**src/rtl/router_vc_output_port.sv**
```systemverilog
// NoC router output port: NUM_VC circular FIFOs drained round-robin onto a registered link.
// Optional `ROUTER_OVC_POLARITY_EN: odd/even VC discipline selected by polarity (NUM_VC=2 only).
module router_vc_output_port #(
  parameter int DATA_W   = 64,
  parameter int NUM_VC   = 2,
  parameter int VC_DEPTH = 4,
  localparam int VCW     = $clog2(NUM_VC)
) (
  input  logic              clk,
  input  logic              reset,
  input  logic              in_valid,
  input  logic [VCW-1:0]    in_vc,
  input  logic [DATA_W-1:0] in_data,
  output logic [NUM_VC-1:0] blocked,
  input  logic              polarity,
  input  logic              out_ready,
  output logic              out_send,
  output logic [VCW-1:0]    out_vc,
  output logic [DATA_W-1:0] out_data,
  output logic              drop_err
);
  localparam int PW = $clog2(VC_DEPTH);
  localparam int CW = PW + 1;

  logic [DATA_W-1:0] r_mem    [NUM_VC][VC_DEPTH];
  logic [PW-1:0]     r_wr_ptr [NUM_VC];
  logic [PW-1:0]     r_rd_ptr [NUM_VC];
  logic [CW-1:0]     r_cnt    [NUM_VC];
  logic [VCW-1:0]    r_rr_last;

  logic              w_accept;
  logic              w_reject;
  logic              w_found;
  logic              w_pop;
  logic [VCW-1:0]    w_sel;
  logic [VCW-1:0]    w_cand;
  logic [NUM_VC-1:0] w_elig;
  logic [NUM_VC-1:0] w_push_v;
  logic [NUM_VC-1:0] w_pop_v;
  logic [DATA_W-1:0] w_head;

  always_comb begin
    for (int v = 0; v < NUM_VC; v++) begin
      blocked[v] = (r_cnt[v] == CW'(VC_DEPTH));
`ifdef ROUTER_OVC_POLARITY_EN
      // Only the VC opposite to the fill polarity may drain.
      w_elig[v]  = (r_cnt[v] != '0) && (VCW'(v) == VCW'(!polarity));
`else
      w_elig[v]  = (r_cnt[v] != '0);
`endif
    end
  end

`ifdef ROUTER_OVC_POLARITY_EN
  assign w_accept = in_valid && !blocked[in_vc] && (in_vc == VCW'(polarity));
`else
  logic w_unused_polarity;
  assign w_unused_polarity = polarity;
  assign w_accept = in_valid && !blocked[in_vc];
`endif
  assign w_reject = in_valid && !w_accept;

  // First eligible VC after the last one served; wraps naturally in VCW bits.
  always_comb begin
    w_sel   = '0;
    w_cand  = '0;
    w_found = 1'b0;
    for (int i = 1; i <= NUM_VC; i++) begin
      w_cand = r_rr_last + VCW'(i);
      if (!w_found && w_elig[w_cand]) begin
        w_sel   = w_cand;
        w_found = 1'b1;
      end
    end
  end

  assign w_pop  = out_ready && w_found;
  assign w_head = r_mem[w_sel][r_rd_ptr[w_sel]];

  always_comb begin
    for (int v = 0; v < NUM_VC; v++) begin
      w_push_v[v] = w_accept && (in_vc == VCW'(v));
      w_pop_v[v]  = w_pop && (w_sel == VCW'(v));
    end
  end

  always_ff @(posedge clk) begin
    if (w_accept) r_mem[in_vc][r_wr_ptr[in_vc]] <= in_data;
  end

  always_ff @(posedge clk) begin
    if (reset) begin
      for (int v = 0; v < NUM_VC; v++) begin
        r_wr_ptr[v] <= '0;
        r_rd_ptr[v] <= '0;
        r_cnt[v]    <= '0;
      end
      r_rr_last <= VCW'(NUM_VC - 1);
      drop_err  <= 1'b0;
    end else begin
      for (int v = 0; v < NUM_VC; v++) begin
        if (w_push_v[v]) r_wr_ptr[v] <= r_wr_ptr[v] + PW'(1);
        if (w_pop_v[v])  r_rd_ptr[v] <= r_rd_ptr[v] + PW'(1);
        if (w_push_v[v] && !w_pop_v[v])      r_cnt[v] <= r_cnt[v] + CW'(1);
        else if (!w_push_v[v] && w_pop_v[v]) r_cnt[v] <= r_cnt[v] - CW'(1);
      end
      if (w_pop)    r_rr_last <= w_sel;
      if (w_reject) drop_err  <= 1'b1;
    end
  end

  // Link output stage: registered, zeroed whenever nothing is handed off.
  always_ff @(posedge clk) begin
    if (reset) begin
      out_send <= 1'b0;
      out_vc   <= '0;
      out_data <= '0;
    end else begin
      out_send <= w_pop;
      out_vc   <= w_pop ? w_sel : '0;
      out_data <= w_pop ? w_head : '0;
    end
  end
endmodule
```
**config.mk**
```make
export PLATFORM = ihp-sg13g2
export DESIGN_NAME = router_vc_output_port
export DESIGN_NICKNAME = d
export VERILOG_FILES = /design/src/rtl/router_vc_output_port.sv
export SDC_FILE = /design/constraint.sdc
export NUM_CORES = 1
export LEC_CHECK = 0
export ABC_AREA = 1
export BUFFER_PORTS_ARGS = -buffer_cell sg13g2_buf_4
export CAP_MARGIN = 20
export CORE_MARGIN = 20
export CORE_UTILIZATION = 30
export DETAILED_ROUTE_END_ITERATION = 7
export GPL_ROUTABILITY_DRIVEN = 1
export SETUP_SLACK_MARGIN = 0.1
export SLEW_MARGIN = 20
export SYNTH_ARGS = -nofsm -noshare
export SYNTH_HDL_FRONTEND = slang
export SYNTH_SLANG_ARGS = --single-unit
```
**constraint.sdc**
```tcl
create_clock -name clk -period 1.3 [get_ports clk]
set_input_delay 0.065 -clock clk [delete_from_list [all_inputs] [get_ports clk]]
set_output_delay 0.065 -clock clk [all_outputs]
set_load 0.01 [all_outputs]
```
==> results of run 1 <==
kinds of logic after synthesis:
| kind of cell | after synthesis |
|---|---|
| compound gates | 791 |
| xor+xnor | 1 |
| buf+inv | 309 |
| flops | 594 |
| other cells | 1 |
| simple gates | 1233 |
layer usage:
metal   global-route usage (%)  part of all wire (%)  up-vias
Metal5                       0                 0.043        -
Metal4                  0.0862                   1.8        2
Metal3                    10.9                    43      297
Metal2                    16.3                    55     9892
Metal1                       -                     -    12000
Yosys cell counts (all sizes together) (3+ instances only):
cell type	instances
a21oi	267
nor3	3
nand4	3
dfrbpq	594
inv	90
o21ai	522
nand2	608
nor2b	196
and2	128
nor2	152
nand3	142
buf	219
worst max path at each step:
stage / to / slack (ns) / cells after the start
finish: out_data[28] / -0.24 / 16
CTS: out_data[59] / -0.10 / 12
floorplan: out_data[28] / 0.05 / 14
global route: out_data[2] / -0.28 / 11
global placement: r_mem[1][204] / -0.19 / 12
detailed placement: out_data[59] / -0.27 / 11
registers in the layout, indices dropped and copies added, names as in the netlist:
register,flops
out_data,64
out_vc,1
r_mem,512
r_cnt,6
out_send,1
drop_err,1
r_rr_last,1
r_rd_ptr,4
r_wr_ptr,4
worst reg2reg max path: cells and delay by family (launching register included):
kind                   cells  stage delay (ns)
AND/OR/NAND/NOR            8             0.58
buffers and inverters      7             0.56
flip-flops                 1             0.18
AO/OA/AOI/OAI              1             0.13
power breakdown:
part	switching [mW]	total (mW)	internal (mW)
clock network	5.65	16.6	10.9
registers	2.65	37.0	34.4
logic	11.9	28.4	16.5
total	20.2	82.1	61.8
metrics by stage:
| stage | cells | setup TNS (ns) | power [mW] |
|---|---|---|---|
| after floorplan | 3522 | 0 | 51.6 |
| after global placement | 3880 | -34.03 | 59.6 |
| after detailed placement | 3881 | -39.48 | 60.1 |
| after CTS | 4035 | -7.93 | 79.3 |
| after global routing | 4134 | -43.71 | 85.9 |
| final | 4134 | -24.00 | 82.1 |
cell type report:
type,instances,area (um2)
Multi-Input combinational cell,2025,18900
Clock buffer,98,4450
Fill cell,9816,95700
Timing Repair Buffer,733,15700
Inverter,90,503
Tie cell,594,4310
Sequential cell,594,29100
timing repair:
action,4_1_cts,5_1_grt
gates resized for setup,273,230
pin swaps,27,92
endpoints found under the setup margin,569,581
setup buffers,44,70
hold endpoints to repair,31,186
hold buffers,12,29
==> results.md, run 1 <==
- Setup slack after layout: -0.237 ns
- Largest net degree at the start of global routing: 17
- Synth Instances: 2,929
- Critical Path Most Common Cell: buf_16
- CTS Buf Count: 92
- Worst min-delay path class: input pin to register
- Failing checks: max-fanout violations, negative setup slack
- Power density over the cells: 1120 nW/um2
- First-pass GRT wire length: 164,000 um
- Starting density of the core: 30.4%
- # rows: 108
- CTS tree: done
- Top cells by area, synth: dfrbpq_1 (57%), o21ai_1 (9.2%), nand2_1 (8.5%)
- Critical Path Start: r_cnt[0][0]
- CTS sink count: 594
- CP max stage cell: dfrbpq_1
- Final hold vios: 0
- Mux cell area share after synthesis: 0%
- Most frequent cells in the layout: dfrbpq_1 (594), tiehi (594), nand2_1 (569)
- CP cell instances: nor2_2, nand2_2, nand2_2, nand2_2, buf_1, buf_1, buf_2, buf_16, buf_16, buf_16, buf_16, and2_1, o21ai_1, nand3_1, nand2_1, nor2b_2
- Vias in the first global route: 22,800
- Port Buffer Count: 137
- Mapped Area: 51,400 um2
- Die W: 454 um
- Leading area contributor after synthesis: dfrbpq_1
- Worst EP arrival: 1.77 ns
- Vias per cell: 5.36
- Final hold slack: 0.0706 ns
- Via count: 22,200
- Hold depth: 3
- Max incr delay on CP: 0.18 ns
- Synth Flop Type: dfrbpq_1
- Dpl hpwl: 79,200 um
- H-tree levels: 4
- Worst r2r path cells: 16
- R2r setup slk: -0.24 ns
- RR Endpoint: out_data[28]
- Crit-path max FO: 6
- Detail Route Metal4 WL: 1960 um
- Metal3 WL: 47,100 um
- DRC Markers: 0
- Total detailed-routing wirelength: 109,000 um
- Hold_sp: in_data[50]
- Max Clock Freq: 651 MHz
- Peak VDD IR: 32,700 uV
- Skew final: 0.0411 ns
- Post-synthesis sequential element count: 594
- Max Slew Vio Count: 0
- Syn_area_per_cell: 17.5 um2
- Simple-gate area share of the yosys netlist: 19.6%
- Critical path buffer and inverter count: 7
- Slew margin rel.: 87.9%
- Setup-failing EPs final: 370
- GR Util All Layers: 6.70%
- DRT Metal2 WL: 59,700 um
- Share of the synthesized area in the top cell type: 56.7%
- Die area: 206,000 um2
- Max-fanout violation count: 1
- Worst Setup End Kind: register
- Diodes inserted: 0
- Worst Path Required: 1.54 ns
- Setup CP Type: register to register
- R2r startpoint: r_cnt[0][0]
- Initial DRC count: 933
- Final Core Density: 43.3%
- Max clock buf depth: 3
- Post-place setup slack: -0.270 ns
- Core area: 169,000 um2
- Compound-cell area share of the yosys netlist: 15.8%
- # Taps: 0
- Status: finished, violations left
- DR pass1 iterations: 4
- Synth Warn #: 1
- Wire per inst: 26.3 um
- Share of cells above drive strength 1: 26.8%
- XOR/XNOR Fraction of Synth Area: 0.0283%
- Dpl cell area: 61,400 um2
- I/O pin cnt: 139
- Clock transition at path regs: 0.02 ns
- Hold endpoint: r_mem[1][178]
- Yosys cell types: 27
- Seq/Total Area, Yosys: 56.7%
- Clock root buffer: buf_16
- Max-Cap Viols: 0
- GP Congestion: 0.490
- CP delay by family, top: simple AND/OR/NAND/NOR gates
- GRT overflow: 0
- Post-layout min period: 1.54 ns
- Die Y: 454 um
- Unrepaired setup endpoints after global routing: true
- Area grow syn2layout: 42.1%
- Final Cell Area: 73,000 um2
- # nets final: 4,200
- Ratio of final minimum period to clock period: 118%
- Crit start category: register
- Worst skew pair latency: 0.36 ns
- Main combinational cell family by area after synthesis: simple AND/OR/NAND/NOR gates
- Remaining antenna violation count after routing: 0
- Worst-Margin Slew: 0.304 ns
- LEAKAGE: 6670 nW
- Initial antenna violation count: 0
No activity file was read; power rests on OpenSTA's default activity.
==> run 2: changes to the inputs <==
--- a/config.mk
+++ b/config.mk
@@ -6,14 +6,15 @@
 export NUM_CORES = 1
 export LEC_CHECK = 0
 export ABC_AREA = 1
-export BUFFER_PORTS_ARGS = -buffer_cell sg13g2_buf_4
 export CAP_MARGIN = 20
+export CORE_ASPECT_RATIO = 0.7
 export CORE_MARGIN = 20
 export CORE_UTILIZATION = 30
 export DETAILED_ROUTE_END_ITERATION = 7
+export DONT_BUFFER_PORTS = 1
 export GPL_ROUTABILITY_DRIVEN = 1
 export SETUP_SLACK_MARGIN = 0.1
-export SLEW_MARGIN = 20
+export SLEW_MARGIN = 25
 export SYNTH_ARGS = -nofsm -noshare
 export SYNTH_HDL_FRONTEND = slang
 export SYNTH_SLANG_ARGS = --single-unit
==> results.md, run 2 (synthesis results as in run 1) <==
- R2r startpoint: r_cnt[0][1]
- Most common cell after layout, fill and taps aside: tiehi
- R2r setup slk: -0.21 ns (+0.03 ns)
- Tot Pwr: 83.2 mW (+1.4%)
- Hold depth: 6 (+3)
- Max-Cap Viols: 0 (unchanged)
- Critical Path Most Common Cell: buf_2
- Final hold vios: 0 (unchanged)
- Max Clock Freq: 663 MHz (+1.9%)
- Die W: 535 um (+18%)
- GP Congestion: 0.479 (-2.3%)
- Post-place setup slack: -0.266 ns (+0.00468 ns)
- Vias per cell: 5.32 (-0.80%)
- Die area: 206,000 um2 (+0.26%)
- Critical path buffer and inverter count: 8 (+1)
- Crit start category: register
- Diodes inserted: 0 (unchanged)
- CP cell instances: nor2_2, buf_2, nand2_2, inv_2, a21oi_2, buf_1, nand4_1, buf_2, buf_2, buf_8, buf_16, buf_8, nand2_1, o21ai_1
- Worst min-delay path class: input pin to register
- # rows: 90 (-17%)
- Starting density of the core: 30.6% (+0.12 points)
- Port Buffer Count: 0 (-100%)
- GR Util All Layers: 6.79% (+0.094 points)
- Largest net degree at the start of global routing: 17 (unchanged)
- Share of cells above drive strength 1: 30.9% (+4.1 points)
- Initial DRC count: 747 (-20%)
- Hold endpoint: r_mem[0][129]
- CTS tree: done
- Max reg flops: 512 (unchanged)
- Dpl cell area: 60,200 um2 (-2.0%)
- # nets final: 4,185 (-0.36%)
- Skew final: 0.0107 ns (-0.0305 ns)
- Dpl hpwl: 80,000 um (+1.0%)
- Worst Path Required: 1.51 ns (-0.03 ns)
- CP max stage cell: dfrbpq_1
- Setup CP Type: register to register
- H-tree levels: 4 (unchanged)
- Worst-Margin Slew: 0.284 ns (-0.0198 ns)
- Wire per inst: 27.4 um (+3.9%)
- Final Cell Area: 77,000 um2 (+5.5%)
- Final hold slack: 0.114 ns (+0.0430 ns)
- Hold_sp: in_vc
- Worst EP arrival: 1.72 ns (-0.05 ns)
- Clock transition at path regs: 0.03 ns (about the same)
- Status: finished, violations left
- Unrepaired setup endpoints after global routing: true
- Worst r2r path cells: 14 (-2)
- I/O pin cnt: 139 (unchanged)
- DRC Markers: 0 (unchanged)
- Clock root buffer: buf_16
- Max-fanout violation count: 1 (unchanged)
- Ratio of final minimum period to clock period: 116% (-2.2 points)
- Remaining antenna violation count after routing: 0 (unchanged)
- Total detailed-routing wirelength: 113,000 um (+3.6%)
- First-pass GRT wire length: 165,000 um (+0.87%)
- Area grow syn2layout: 49.9%
- Core area: 168,000 um2 (-0.41%)
- Die Y: 386 um (-15%)
- Post-route insts no fill: 4,119 (-0.36%)
- Setup-failing EPs final: 492 (+33%)
- Initial antenna violation count: 1 (+1)
- Power density over the cells: 1080 nW/um2 (-3.8%)
- Max incr delay on CP: 0.18 ns (about the same)
- Most frequent cells in the layout: tiehi (594), dfrbpq_1 (592), o21ai_1 (522)
- Crit-path max FO: 4 (-2)
- LEAKAGE: 6500 nW (-2.5%)
- # Taps: 0 (unchanged)
- RR Endpoint: r_mem[0][7]
- Max Slew Vio Count: 0 (unchanged)
- Vias in the first global route: 23,000 (+1.0%)
- Post-layout min period: 1.51 ns (-0.0287 ns)
- Worst skew pair latency: 0.34 ns (-0.02 ns)
- Via count: 21,900 (-1.2%)
- CTS Buf Count: 92 (unchanged)
- Slew margin rel.: 88.7% (+0.79 points)
- CP delay by family, top: buffers and inverters
- Failing checks: max-fanout violations, negative setup slack
- Max clock buf depth: 3 (unchanged)
- Worst Setup End Kind: register
- CTS sink count: 594 (unchanged)
- Peak VDD IR: 21,100 uV (-35%)
- DR pass1 iterations: 5 (+1)
- GRT overflow: 0 (unchanged)
- Placed insts: 3,768 (-2.9%)
- Setup slack after layout: -0.208 ns (+0.0287 ns)
-- run 2: cell count changes in the layout (fill, tap and decap cells not counted), moves of 8 or more --
cell	before	now
nor2_1	23	15
a21oi_1	71	28
buf_8	212	152
a21oi_2	196	239
buf_4	164	17
dlygate4sd3_1	41	68
buf_2	71	60
nand2_2	39	234
buf_1	107	153
nor2_2	129	137
nand2_1	569	374
buf_16	236	365
-- run 2: area by class of cell --
class	count	area (um2)
clock buffer	98	4450
fill	9351	91100
inverter	90	504
multi-input combinational	2025	19900
sequential	594	29100
tie	594	4310
timing repair buffer	718	18700
-- run 2: routing by layer --
metal	share of wire [%]	wire [um]	global-route usage, %
Metal5	0.019	21	0
Metal2	50	56600	14.6
Metal3	49	55100	12.7
Metal4	0.89	1010	0
-- run 2: tightest hold or removal path: cells and delay by family --
| family | cells | cell delay, ns |
|---|---|---|
| AOI/OAI and AO/OA | 1 | 0.03 |
| buffers and inverters | 3 | 0.25 |
| and+or+nand+nor | 2 | 0.07 |
-- run 2: worst max-delay path by stage --
stage           startpoint            to  slack, ns  cells after the start
6_report       r_cnt[0][1]   r_mem[0][7]      -0.21                     14
5_1_grt        r_cnt[0][1]  r_mem[0][25]      -0.32                     12
4_1_cts        r_cnt[0][0]  out_data[36]      -0.11                     13
3_5_place_dp   r_cnt[1][1]  r_mem[0][36]      -0.27                     11
3_3_place_gp   r_cnt[0][1]  out_data[11]      -0.16                     13
2_1_floorplan  r_cnt[0][0]  out_data[28]       0.05                     14
-- run 2: repair_timing --
action / CTS / global route
endpoints found under the setup margin: 513 / 589
hold endpoints to repair: 456 / 0
hold buffers: 69 / 0
setup buffers: 100 / 84
pin swaps: 54 / 69
gates resized for setup: 529 / 422
-- run 2: report_power, final --
part	total [mW]	switching (mW)	internal, mW
sequential	37.6	3.22	34.4
clock	16.6	5.69	10.9
combinational	29.0	12.0	17.0
total	83.2	20.9	62.3
-- run 2: per-stage QoR --
stage | utilization (%) | setup TNS, ns
2_1_floorplan | - | 0
3_3_place_gp | 35.8 | -12.78
3_5_place_dp | 35.8 | -16.98
4_1_cts | 43.1 | -10.32
5_1_grt | 45.8 | -90.67
6_report | 45.8 | -39.89
==> run 3: changes to the inputs <==
--- a/config.mk
+++ b/config.mk
@@ -5,7 +5,6 @@
 export SDC_FILE = /design/constraint.sdc
 export NUM_CORES = 1
 export LEC_CHECK = 0
-export ABC_AREA = 1
 export CAP_MARGIN = 20
 export CORE_ASPECT_RATIO = 0.7
 export CORE_MARGIN = 20
==> results.md, run 3 <==
- Status: finished, violations left
- Failing checks: max-fanout violations
- CP max stage cell: dlygate4sd3_1
- Worst Path Required: 1.53 ns (+0.02 ns)
- Hold endpoint: r_cnt[1][2]
- GR Util All Layers: 5.86% (-0.93 points)
- Leading area contributor after synthesis: dfrbpq_1
- LEAKAGE: 6700 nW (+3.0%)
- Max-fanout violation count: 2 (+1)
- Setup-failing EPs final: 0 (-100%)
- CTS tree: done
- Worst min-delay path class: input pin to register
- Yosys cell types: 34 (+26%)
- Tot Pwr: 62.8 mW (-25%)
- Setup slack after layout: 0.0271 ns (+0.235 ns)
- Max-Cap Viols: 0 (unchanged)
- Wire per inst: 35.0 um (+28%)
- Remaining antenna violation count after routing: 0 (unchanged)
- DRC Markers: 0 (unchanged)
- Max Clock Freq: 786 MHz (+18%)
- H-tree levels: 4 (unchanged)
- I/O pin cnt: 139 (unchanged)
- Worst r2r path cells: 7 (-7)
- Die W: 521 um (-2.5%)
- DR pass1 iterations: 4 (-1)
- Core area: 160,000 um2 (-4.9%)
- First-pass GRT wire length: 133,000 um (-20%)
- GP Congestion: 0.484 (+1.0%)
- Worst Setup End Kind: register
- # rows: 88 (-2.2%)
- Seq/Total Area, Yosys: 59.9% (+3.2 points)
- Clock root buffer: buf_16
- Port Buffer Count: 0 (unchanged)
- R2r startpoint: r_cnt[0][1]
- Max Slew Vio Count: 0 (unchanged)
- Final hold slack: 0.0835 ns (-0.0301 ns)
- # Taps: 0 (unchanged)
- Top cells by area, synth: dfrbpq_1 (60%), mux2_1 (19%), mux4_1 (10%)
- Hold depth: 4 (-2)
- Share of cells above drive strength 1: 14.6% (-16 points)
- Largest net degree at the start of global routing: 20 (+3)
- Unrepaired setup endpoints after global routing: true
- RR Endpoint: r_mem[0][176]
- Vias per cell: 5.64 (+6.1%)
- Starting density of the core: 30.4% (-0.17 points)
- Via count: 14,500 (-34%)
- GRT overflow: 0 (unchanged)
- R2r setup slk: 0.03 ns (+0.23 ns)
- Crit-path max FO: 5 (+1)
- Share of the synthesized area in the top cell type: 59.9% (+3.2 points)
- Initial DRC count: 498 (-33%)
- Post-place setup slack: -0.0548 ns (+0.211 ns)
- Synth Instances: 1,714 (-41%)
- Die Y: 377 um (-2.5%)
- Hold_sp: out_ready
- Most common cell after layout, fill and taps aside: tiehi
- Power density over the cells: 1020 nW/um2 (-5.5%)
- Max incr delay on CP: 0.42 ns (+0.24 ns)
- Setup CP Type: input pin to register
- CTS Buf Count: 92 (unchanged)
- Vias in the first global route: 16,500 (-28%)
- Slew margin rel.: 82.6% (-6.1 points)
- Worst-Margin Slew: 0.437 ns (+0.153 ns)
- CTS sink count: 594 (unchanged)
- Worst skew pair latency: 0.35 ns (about the same)
- Synth Flop Type: dfrbpq_1
- Max clock buf depth: 3 (unchanged)
- Synth Warn #: 1 (unchanged)
- Most frequent cells in the layout: tiehi (594), dfrbpq_1 (588), mux2_1 (516)
- Post-layout min period: 1.27 ns (-0.235 ns)
- Initial antenna violation count: 2 (+1)
- Placed insts: 2,315 (-39%)
- Ratio of final minimum period to clock period: 97.9% (-18 points)
- Syn_area_per_cell: 28.3 um2 (+62%)
- Skew final: 0.0175 ns (+0.00686 ns)
- Worst EP arrival: 1.50 ns (-0.22 ns)
- Clock transition at path regs: 0.02 ns (about the same)
- Cell with the most instances after synthesis: dfrbpq_1
- Peak VDD IR: 13,100 uV (-38%)
- Diodes inserted: 0 (unchanged)
- Max reg flops: 512 (unchanged)
- Post-synthesis sequential element count: 594 (unchanged)
- # nets final: 2,642 (-37%)
- Die area: 196,000 um2 (-4.9%)
- Final hold vios: 0 (unchanged)
- Mapped Area: 48,600 um2 (-5.4%)
- CP cell instances: dlygate4sd3_1, nand2b_2, a21oi_2, nand2_2, or2_2, buf_16, buf_1, mux2_1
- Total detailed-routing wirelength: 90,100 um (-20%)
- Top post-synthesis cells by count: dfrbpq_1 (594), mux2_1 (516), nand2_1 (131)
- Area grow syn2layout: 26.4%
- Post-route insts no fill: 2,576 (-37%)
- Crit start category: input pin
- Dpl hpwl: 66,200 um (-17%)
[run 3: per-layer routing]
metal	vias to the layer above	part of all wire, %	global-route usage (%)	routed length, um
Metal4	2	0.35	0.0337	317
Metal3	62	50	10.8	44900
Metal5	-	0.017	0	15
Metal2	6596	50	12.8	44900
Metal1	7869	-	-	-
[run 3: what timing repair did]
item                                    4_1_cts  5_1_grt
endpoints found under the hold margin       528       13
cloned                                        0        0
pin swaps                                     9       24
resized for setup                            40      243
hold buffers                                 71        3
endpoints found under the setup margin      365      414
setup buffers                                 8       82
[run 3: worst max-delay path by stage]
stage,slack [ns],from,to,cells after the start
4_1_cts,0.08,r_cnt[0][2],r_cnt[1][1],6
6_report,0.03,in_valid,r_mem[0][176],8
3_3_place_gp,-0.07,r_cnt[0][0],r_mem[0][226],7
5_1_grt,-0.03,r_cnt[0][1],r_mem[0][98],7
2_1_floorplan,0.15,r_cnt[1][0],r_cnt[0][2],8
3_5_place_dp,-0.05,r_cnt[0][0],r_mem[0][174],7
[run 3: logic make-up (layout without fill, tap and decap cells)]
logic type | after synthesis | count (layout) | share of synthesized area (%)
xor gates and xnor gates | 10 | 10 | 0.299
and+or+nand+nor | 182 | 182 | 3.00
muxes | 644 | 644 | 29.3
AOI/OAI and AO/OA | 81 | 81 | 1.57
buffers and inverters | 202 | 471 | 5.92
DFF | 594 | 594 | 59.9
other | 1 | 594 | 0.0149
[run 3: power breakdown]
| group | switching [mW] | internal (mW) |
|---|---|---|
| Combinational | 5.00 | 7.58 |
| Sequential | 1.98 | 31.7 |
| Clock | 5.59 | 10.9 |
[run 3: final cells by class]
type	instances	area, um2
inverters	5	27.2
fillers	9180	98400
repair buffers	368	6590
clock buffers	98	4450
flip-flops and latches	594	29100
tie cells	594	4310
multi-input cells	917	16900
[run 3: worst max-delay path, delay by kind of cell]
| kind | cells | cell delay (ns) |
|---|---|---|
| simple gates | 3 | 0.42 |
| buf+inv | 3 | 0.71 |
| compound gates | 1 | 0.14 |
| mux | 1 | 0.17 |
[run 3: stage by stage]
stage	TNS [ns]	area, um2	util [%]
after floorplan	0	52900	-
after global placement	-2.46	52800	33.0
after detailed placement	-1.67	52800	33.0
after CTS	0	58700	36.7
after global routing	-0.580	61400	38.4
final	0	61400	38.4
